<file path="src/rtl/ctrl_types_pkg.sv">
// Shared types for the cache controller: request opcodes and FSM states.
// Imported by cache_ctrl and its testbench.
package ctrl_types_pkg;

  typedef enum logic [1:0] {
    OP_GET = 2'd0,
    OP_PUT = 2'd1,
    OP_DEL = 2'd2,
    OP_RSV = 2'd3
  } ctrl_op_e;

  typedef enum logic [1:0] {
    IDLE    = 2'd0,
    LOOKUP  = 2'd1,
    UPDATE  = 2'd2,
    RESPOND = 2'd3
  } ctrl_state_e;

endpackage

</file>
<file path="src/rtl/cache_entry_array.sv">
// Key/value/valid storage: one indexed async read port, one write port
// (sets valid), one per-entry valid clear. Ports: i_rd_*, o_rd_*, i_we/i_wr_*, i_clr*.
module cache_entry_array #(
  parameter int KW = 64,
  parameter int VW = 128,
  parameter int N  = 8
) (
  input  logic                 clk,
  input  logic                 rst,
  input  logic [$clog2(N)-1:0] i_rd_idx,
  output logic [KW-1:0]        o_rd_key,
  output logic [VW-1:0]        o_rd_value,
  output logic                 o_rd_valid,
  input  logic                 i_we,
  input  logic [$clog2(N)-1:0] i_wr_idx,
  input  logic [KW-1:0]        i_wr_key,
  input  logic [VW-1:0]        i_wr_value,
  input  logic                 i_clr,
  input  logic [$clog2(N)-1:0] i_clr_idx
);

  logic [KW-1:0] r_key   [N];
  logic [VW-1:0] r_value [N];
  logic [N-1:0]  r_valid;

  always_ff @(posedge clk or posedge rst) begin
    if (rst) begin
      r_valid <= '0;
    end else begin
      if (i_we)  r_valid[i_wr_idx]  <= 1'b1;
      if (i_clr) r_valid[i_clr_idx] <= 1'b0;
    end
  end

  // Payload needs no reset: an entry is meaningless until valid is set.
  always_ff @(posedge clk) begin
    if (i_we) begin
      r_key[i_wr_idx]   <= i_wr_key;
      r_value[i_wr_idx] <= i_wr_value;
    end
  end

  assign o_rd_key   = r_key[i_rd_idx];
  assign o_rd_value = r_value[i_rd_idx];
  assign o_rd_valid = r_valid[i_rd_idx];

endmodule

</file>
<file path="src/rtl/cache_ctrl.sv">
// Key/value cache controller: GET/PUT/DEL via valid/ready request and
// response handshakes, linear scan one entry per cycle.
// Ports: clk, rst, req_*, resp_*, occupancy;
// stat_hits/stat_misses only when CACHE_CTRL_STATS_EN is defined.
module cache_ctrl
  import ctrl_types_pkg::*;
#(
  parameter int ARCHITECTURE = 64,
  parameter int NUM_ENTRIES  = 8
) (
  input  logic                          clk,
  input  logic                          rst,
  input  logic                          req_valid,
  output logic                          req_ready,
  input  logic [1:0]                    req_op,
  input  logic [ARCHITECTURE-1:0]       req_key,
  input  logic [2*ARCHITECTURE-1:0]     req_value,
  output logic                          resp_valid,
  input  logic                          resp_ready,
  output logic                          resp_hit,
  output logic                          resp_error,
  output logic [2*ARCHITECTURE-1:0]     resp_value,
  output logic [$clog2(NUM_ENTRIES):0]  occupancy
`ifdef CACHE_CTRL_STATS_EN
  ,
  output logic [31:0]                   stat_hits,
  output logic [31:0]                   stat_misses
`endif
);

  localparam int KW = ARCHITECTURE;
  localparam int VW = 2 * ARCHITECTURE;
  localparam int IW = $clog2(NUM_ENTRIES);

  ctrl_state_e   r_state, w_next;
  ctrl_op_e      r_op;
  logic [KW-1:0] r_key;
  logic [VW-1:0] r_wdata;
  logic [VW-1:0] r_value;
  logic [IW-1:0] r_idx, r_match_idx, r_free_idx;
  logic          r_free_found, r_hit, r_err;
  logic [IW:0]   r_occ;

  logic [KW-1:0] w_rd_key;
  logic [VW-1:0] w_rd_value;
  logic          w_rd_valid, w_match, w_last, w_accept;
  logic          w_we, w_clr;
  logic [IW-1:0] w_widx;

  cache_entry_array #(.KW(KW), .VW(VW), .N(NUM_ENTRIES)) u_array (
    .clk        (clk),
    .rst        (rst),
    .i_rd_idx   (r_idx),
    .o_rd_key   (w_rd_key),
    .o_rd_value (w_rd_value),
    .o_rd_valid (w_rd_valid),
    .i_we       (w_we),
    .i_wr_idx   (w_widx),
    .i_wr_key   (r_key),
    .i_wr_value (r_wdata),
    .i_clr      (w_clr),
    .i_clr_idx  (r_match_idx)
  );

  assign w_match  = w_rd_valid && (w_rd_key == r_key);
  assign w_last   = (r_idx == IW'(NUM_ENTRIES - 1));
  assign w_accept = req_valid && (r_state == IDLE);

  always_ff @(posedge clk or posedge rst) begin
    if (rst) r_state <= IDLE;
    else     r_state <= w_next;
  end

  always_comb begin
    w_next = r_state;
    w_we   = 1'b0;
    w_clr  = 1'b0;
    w_widx = r_match_idx;
    unique case (r_state)
      IDLE: begin
        if (req_valid)
          w_next = (req_op == OP_RSV) ? RESPOND : LOOKUP;
      end
      LOOKUP: begin
        if (w_match || w_last)
          w_next = (r_op == OP_GET) ? RESPOND : UPDATE;
      end
      UPDATE: begin
        w_next = RESPOND;
        if (r_op == OP_PUT) begin
          if (r_hit) begin
            w_we = 1'b1;
          end else if (r_free_found) begin
            w_we   = 1'b1;
            w_widx = r_free_idx;
          end
        end else if (r_op == OP_DEL) begin
          w_clr = r_hit;
        end
      end
      RESPOND: begin
        if (resp_ready) w_next = IDLE;
      end
      default: w_next = IDLE;
    endcase
  end

  always_ff @(posedge clk or posedge rst) begin
    if (rst) begin
      r_op         <= OP_GET;
      r_key        <= '0;
      r_wdata      <= '0;
      r_value      <= '0;
      r_idx        <= '0;
      r_match_idx  <= '0;
      r_free_idx   <= '0;
      r_free_found <= 1'b0;
      r_hit        <= 1'b0;
      r_err        <= 1'b0;
      r_occ        <= '0;
    end else if (w_accept) begin
      r_op         <= ctrl_op_e'(req_op);
      r_key        <= req_key;
      r_wdata      <= req_value;
      r_value      <= '0;
      r_idx        <= '0;
      r_free_found <= 1'b0;
      r_free_idx   <= '0;
      r_hit        <= 1'b0;
      r_err        <= (req_op == OP_RSV);
    end else if (r_state == LOOKUP) begin
      // Only the first free slot is kept, so PUT fills lowest index.
      if (!w_rd_valid && !r_free_found) begin
        r_free_found <= 1'b1;
        r_free_idx   <= r_idx;
      end
      if (w_match) begin
        r_hit       <= 1'b1;
        r_match_idx <= r_idx;
        if (r_op == OP_GET) r_value <= w_rd_value;
      end else begin
        r_idx <= r_idx + IW'(1);
      end
    end else if (r_state == UPDATE) begin
      if (r_op == OP_PUT && !r_hit && !r_free_found)
        r_err <= 1'b1;
      if (w_we && !r_hit) r_occ <= r_occ + (IW+1)'(1);
      if (w_clr)          r_occ <= r_occ - (IW+1)'(1);
    end
  end

  assign req_ready  = (r_state == IDLE);
  assign resp_valid = (r_state == RESPOND);
  assign resp_hit   = resp_valid && r_hit;
  assign resp_error = resp_valid && r_err;
  assign resp_value = resp_valid ? r_value : '0;
  assign occupancy  = r_occ;

`ifdef CACHE_CTRL_STATS_EN
  logic [31:0] r_hits, r_misses;
  logic        w_get_done;

  assign w_get_done = resp_valid && resp_ready && (r_op == OP_GET);

  always_ff @(posedge clk or posedge rst) begin
    if (rst) begin
      r_hits   <= '0;
      r_misses <= '0;
    end else if (w_get_done) begin
      if (r_hit && r_hits != '1)      r_hits   <= r_hits + 32'd1;
      if (!r_hit && r_misses != '1)   r_misses <= r_misses + 32'd1;
    end
  end

  assign stat_hits   = r_hits;
  assign stat_misses = r_misses;
`endif

endmodule

</file>
<file path="config.mk">
export PLATFORM = asap7
export DESIGN_NAME = cache_ctrl
export DESIGN_NICKNAME = d
export VERILOG_FILES = /design/src/rtl/ctrl_types_pkg.sv /design/src/rtl/cache_entry_array.sv /design/src/rtl/cache_ctrl.sv
export SDC_FILE = /design/constraint.sdc
export NUM_CORES = 2
export LEC_CHECK = 0
export ABC_CLOCK_PERIOD_IN_PS = 5080
export BUFFER_PORTS_ARGS = -buffer_cell BUFx2_ASAP7_75t_R
export CAP_MARGIN = 5
export CORE_ASPECT_RATIO = 0.8
export CORE_UTILIZATION = 35
export CORNER = WC
export CTS_CLUSTER_SIZE = 30
export DETAILED_ROUTE_END_ITERATION = 10
export MAX_ROUTING_LAYER = M5
export PLACE_DENSITY = 0.55
export SLEW_MARGIN = 10
export SYNTH_ARGS = -nofsm -noshare
export SYNTH_HDL_FRONTEND = slang
export SYNTH_SLANG_ARGS = --single-unit
</file>
<file path="constraint.sdc">
# times in ps, capacitances in fF
create_clock -name clk -period 5080 [get_ports clk]
set_input_delay 508 -clock clk [delete_from_list [all_inputs] [get_ports clk]]
set_output_delay 508 -clock clk [all_outputs]
set_load 1 [all_outputs]
</file>
* After elaboration in Yosys (flattened, before gate mapping)
Memories as Yosys holds them, arrays and structs flattened. Cells that the tools add are included.
Word-level totals: register bits 348, latch bits 0, bits in writable memories 1536, memory bits (read-only) 0, output and inout port bits 136, memories kept 2
Cells by class: add/sub/neg operators 3, $mul 0, divide/modulo/power cells 0, $lt $le $gt $ge 5, equality and inequality tests 13, shift-type cells 0, multiplexer cells 50, bitwise operators 5, reductions and logical operators 31
Memories:
- u_array.r_value | depth 8, width 128, read ports 1, clocked after Yosys merged registers in 0, wr ports 1, RTL line cache_entry_array.sv:23 | logic [VW-1:0] r_value [N];
- u_array.r_key | depth 8, width 64, read ports 1, clocked after Yosys merged registers in 0, wr ports 1, RTL line cache_entry_array.sv:22 | logic [KW-1:0] r_key [N];
Operator list (number):
- 128-bit two-way mux | 5
- 64-bit equality test | 1
- 3-bit two-way mux | 10
- 1-bit two-way mux | 23
- 8-bit two-way mux | 2
- 2-bit nonzero test | 7
- 3-bit by 4-bit < comparator with 1-bit output (second input constant) | 3
- 3-bit AND reduction | 4
- 1-bit logical AND | 10
- 8-bit bitwise AND | 1
- 2-bit equality test (second input constant) | 4
- 2-bit two-way mux | 4
- 4-bit two-way mux | 2
- 8-bit NOT | 1
- 8-bit OR | 1
- 2-bit one-hot mux with 4 select lines | 1
- 1-bit demux with 3-bit select | 2
- 3-bit by 1-bit greater-or-equal comparator with 1-bit output (second input constant) | 2
- 2-bit != test (second input constant) | 3
- 2-bit AND reduction | 3
- 4-bit by 1-bit adder with 4-bit output (second input constant) | 1
- 2-bit by 1-bit equality test with 1-bit output (second input constant) | 2
- 2-bit logical NOT | 2
- 2-bit by 1-bit != test with 1-bit output (second input constant) | 2
- 8 further kinds | 11

* Longest topological paths before layout
word-level depth 12, mapped depth 16

* Modules after synthesis
Synthesis repeated with hierarchy kept, for this count alone.
Second synthesis, totals: cells, all modules 9559, area total of the unflattened synthesis 1237.434 um2
Modules (own cells, without submodules):
- cache_entry_array | times used 1, cells each 7775, area each 985.637 um2, sequential area each 450.930 um2
- cache_ctrl | times used 1, cells each 1784, area each 251.797 um2, sequential area each 128.887 um2

* Worst setup path after synthesis
No wires, ideal clock.
kind register -> output, start point reg r_state[1], end point out resp_value[118], arrival 329.2 ps, data required time 4572.0 ps, path slack 4242.8 ps, cell stages (with the launch flop) 7, buffers on the path 3, path through DFFASRHQNx1 BUFx2 OR2x2 INVx1 BUFx2 BUFx2 AND2x2
Between the ends: longest elaborated chain between the ends 2
Ends and longest elaborated chain:
- start, declared | RTL line cache_ctrl.sv:35 | ctrl_state_e r_state, w_next;
- start signal, assigned | RTL line cache_ctrl.sv:71 | else r_state <= w_next;
- 2-bit equality test | RTL line cache_ctrl.sv:153 | assign resp_valid = (r_state == RESPOND);
- named net resp_valid | RTL line cache_ctrl.sv:18 | output logic resp_valid,
- 128-bit two-way mux | RTL line cache_ctrl.sv:156 | assign resp_value = resp_valid ? r_value : '0;
- end, declared | RTL line cache_ctrl.sv:22 | output logic [2*ARCHITECTURE-1:0] resp_value,
The timed path passes the listed nets, and every way through them passes these cells.

* Worst setup path in the final report
start point reg r_idx[0], end point reg r_value[83]
Between the ends: longest elaborated chain between the ends 5
Ends and longest elaborated chain:
- start, declared | RTL line cache_ctrl.sv:40 | logic [IW-1:0] r_idx, r_match_idx, r_free_idx;
- start signal, assigned | RTL line cache_ctrl.sv:142 | r_idx <= r_idx + IW'(1);
- memory 8 x 64 bit (tied with other cells)
- 64-bit equality test (tied with other cells) | RTL line cache_ctrl.sv:65 | assign w_match = w_rd_valid && (w_rd_key == r_key);
- 1-bit logical AND or 128-bit two-way mux (tied branches) | RTL line cache_ctrl.sv:65, cache_ctrl.sv:137
- 2-bit nonzero test (no line) or 128-bit two-way mux (tied branches)
- 3-bit AND reduction (no line) or 128-bit two-way mux (tied branches)
- end signal, assigned | RTL line cache_ctrl.sv:140 | if (r_op == OP_GET) r_value <= w_rd_value;
- end, declared | RTL line cache_ctrl.sv:39 | logic [VW-1:0] r_value;
Parallel ways exist; a longest one is shown, timed or not. The select of a mux whose other input is x is not followed. A chain may end at the register's enable or synchronous reset.

==> results.yml <==
outcome:
  outcome: "complete, no violations"
floorplanning:
  num_rows: 201
  core_area_sq_um: 3680
  dieArea_sq_um: 3940
  die_h_microns: 56.4
  start_util: 0.351
  dieWidth_microns: 69.9
  io_pins: 334
clock_tree:
  clockBufferDepth: 4
  h-tree-depth: 3
  tritoncts: "built"
  cts_sinks: 1884
  postCtsSetupBuffers: 0
  post_cts_resized: 0
  cts_hold_buf: 0
  root_buffer: "BUFx16f"
  numCtsBuffers: 111
  insertion_delay_ps: 183
  clkTransAtPathRegs_ps: 22
final_layout:
  n_antenna_cell: 0
  fin_area_sq_um: 1360
  drive_gt1_frac: 0.356
  fill_cells: 17200
  layout.nets: 10000
  area_delta_synth_final_pct: 5.26
  fin_cells: 10500
sta:
  relSlewSlack: 0.152
  finalCriticalPeriod_ps: 1434
  setup_ws_ps: 3646
  holdWs_ps: 77.5
  hold_violations: 0
  grt_setup_unrepaired: "false"
  setup_viol: 0
  fmax_mhz: 697
  drv_slew: 0
  worstMarginPinSlew_ps: 271
  fin_crit_sh: 0.282
  finalSetupTns_ps: 0
  clock-skew-final_ps: 27.0
placement:
  hpwlAfterDp_microns: 19900
  dp_slack_ps: 3639
  portBuffers: 333
  gp_routability_congestion: 0.593
  placedCellCount: 10300
  place_area_sq_um: 1300
routing:
  routed-wl-m3_microns: 16000
  antenna_left: 0
  wl_m2_microns: 14300
  drt-total-wl_microns: 33100
  firstDrtPassIters: 5
  highest_layer: "M5"
  via_count: 85700
  wl_m4_microns: 2130
  drc: 0
  via_per_inst: 8.13
  wl_per_cell_microns: 3.14
  initialDrtViolationCount: 1700
global_routing:
  grt_max_degree: 97
  grtUsageTotal: 0.127
  grt_pass1_wl_microns: 47700
  gr-total-overflow: 0
  grt_pass1_vias: 76200
synth:
  netlist_area_sq_um: 1290
  synth-seq-area-share: 0.449
  synth_seq_cells: 1884
  synth_compound_area_frac: 0.242
  netlist_instances: 9833
  syn_avg_cell_area_sq_um: 0.131
  yosys.area_share.simple: 0.222
  synth_cell_type_count: 32
  synth_xor_area_frac: 0.00397
  yosys_warnings: 1
  synth_comb_area_leader: "compound AO/OA/AOI/OAI gates"
  yosys.area_share.adder: 0.000158
setup_path:
  crit_start: "r_idx[0]"
  endpoint: "r_value[83]"
  reg2reg_slack_ps: 3646
  end_kind: "flop"
  crit_fanout: 73
  crit_required_ps: 5216
  critPathSlowestCell: "BUFx5"
  rr_worst_depth: 15
  worst_r2r_endpoint: "r_value[83]"
  path_class: "flop to flop"
  worstPathArrival_ps: 1570
  r2r-start: "r_idx[0]"
  slowest_delay_ps: 144
  cp_cell_sequence: "BUFx5 > BUFx5 > BUFx5 > NOR2x1 > AO33x2 > OA21x2 > OR4x1 > OR5x1 > OR4x1 > OR4x1 > NOR2x1 > BUFx5 > BUFx16f > BUFx5 > AO21x1"
  cpMostUsedCell: "BUFx5"
  start_kind: "flop"
power_and_ir_drop:
  power_density_nw_per_um2: 932
  power_leakage_nw: 17400
  ir_drop_v: 0.000406
run:
  cap_viol_max_count: 0
min_path:
  min_path_type: "flop to flop"
stage by stage:
stage,util,power (W)
floorplan,-,0.000889
global placement,0.352,0.000945
detailed placement,0.352,0.000947
CTS,0.369,0.00127
global route,0.369,0.00131
finish,0.369,0.00127
flip-flops by register name, summed over array words and instances (netlist names), 3 cells and up:
signal and count:
u_array.r_value 1024, r_match_idx 3, occupancy 4, u_array.r_key 512, r_wdata 128, u_array.r_valid 8
r_value 128, r_key 64, r_idx 3, r_free_idx 3
per-layer routing:
layer  up-vias  GRT usage
M1       31800          -
M2       49700      0.243
M3        3677      0.201
M4         510     0.0157
M5           0     0.0134
M6           0          -
M7           -          -
cell usage in the layout, fill, tap and decap left out, types with 80 or more instances in the layout:
cell type / instances
BUFx5: 80
OR3x1: 318
NAND2x1: 1742
AOI21x1: 825
BUFx24: 108
DFFHQNx1: 1536
TIEHIx1: 348
OA21x2: 956
AND2x2: 949
OA211x2: 831
INVx1: 864
DFFASRHQNx1: 348
AO21x1: 160
BUFx2: 387
AND3x1: 154
synth_stat cells (all sizes together):
cell | n | area (sq um)
AND2 | 949 | 83.0
BUF | 949 | 69.7
OAI22 | 1 | 0.146
AOI22 | 3 | 0.437
DFFHQN | 1536 | 448
AO221 | 1 | 0.146
OR2 | 21 | 1.84
DFFASRHQN | 348 | 132
OAI21 | 17 | 1.98
AND5 | 2 | 0.233
AOI21 | 825 | 96.2
TIEHI | 1 | 0.0437
AO33 | 29 | 4.23
NOR2 | 17 | 1.49
OR3 | 318 | 27.8
OR4 | 45 | 4.59
XNOR2 | 32 | 5.13
OA33 | 2 | 0.292
OA21 | 956 | 97.6
FA | 1 | 0.204
NAND2 | 1743 | 152
OA211 | 831 | 96.9
AND3 | 158 | 13.8
AO21 | 160 | 14.0
AO32 | 7 | 0.816
NAND3 | 2 | 0.321
OR5 | 5 | 0.583
INV | 869 | 38.0
NOR3 | 5 | 0.802
where the power goes:
part	internal [W]	switching, W
combinational	0.000209	0.000214
sequential	0.000425	0.0000734
clock	0.000202	0.000128
final cells by class:
| class | count | area (sq um) | share of cell area |
|---|---|---|---|
| multi-input combinational | 6130 | 605 | 0.445 |
| sequential | 1884 | 580 | 0.426 |
| clock buffer | 171 | 57.8 | 0.0424 |
| timing repair buffer | 498 | 42.7 | 0.0314 |
| inverter | 869 | 38.3 | 0.0281 |
| tap | 605 | 17.6 | 0.0130 |
| tie | 348 | 15.2 | 0.0112 |
| clock inverter | 33 | 4.02 | 0.00296 |
critical path: cells and delay by family, from the launching register on:
| kind | cells | cell delay (ps) |
|---|---|---|
| compound gates | 3 | 180 |
| buf+inv | 6 | 600 |
| flops | 1 | 119 |
| simple gates | 6 | 387 |
worst min-delay path by stage:
| stage | from | end | slack [ps] | cells after the start |
|---|---|---|---|---|
| CTS | r_idx[2] | r_free_idx[2] | 79 | 1 |
| detailed placement | u_array.r_key[6][18] | u_array.r_key[6][18] | 78 | 1 |
| global route | r_idx[2] | r_free_idx[2] | 79 | 1 |
| global placement | u_array.r_key[6][21] | u_array.r_key[6][21] | 77 | 1 |
| finish | r_idx[2] | r_free_idx[2] | 78 | 1 |
| floorplan | u_array.r_key[0][0] | u_array.r_key[0][0] | 74 | 1 |
logic make-up (layout without fill, tap and decap cells):
kind of cell / Yosys count / after routing
other cells: 1 / 348
compound gates: 2832 / 2832
buf+inv: 1818 / 1571
fa+ha+maj: 1 / 1
xor+xnor: 32 / 32
simple gates: 3265 / 3265
flops: 1884 / 1884
(Power assumes the default switching activity.)
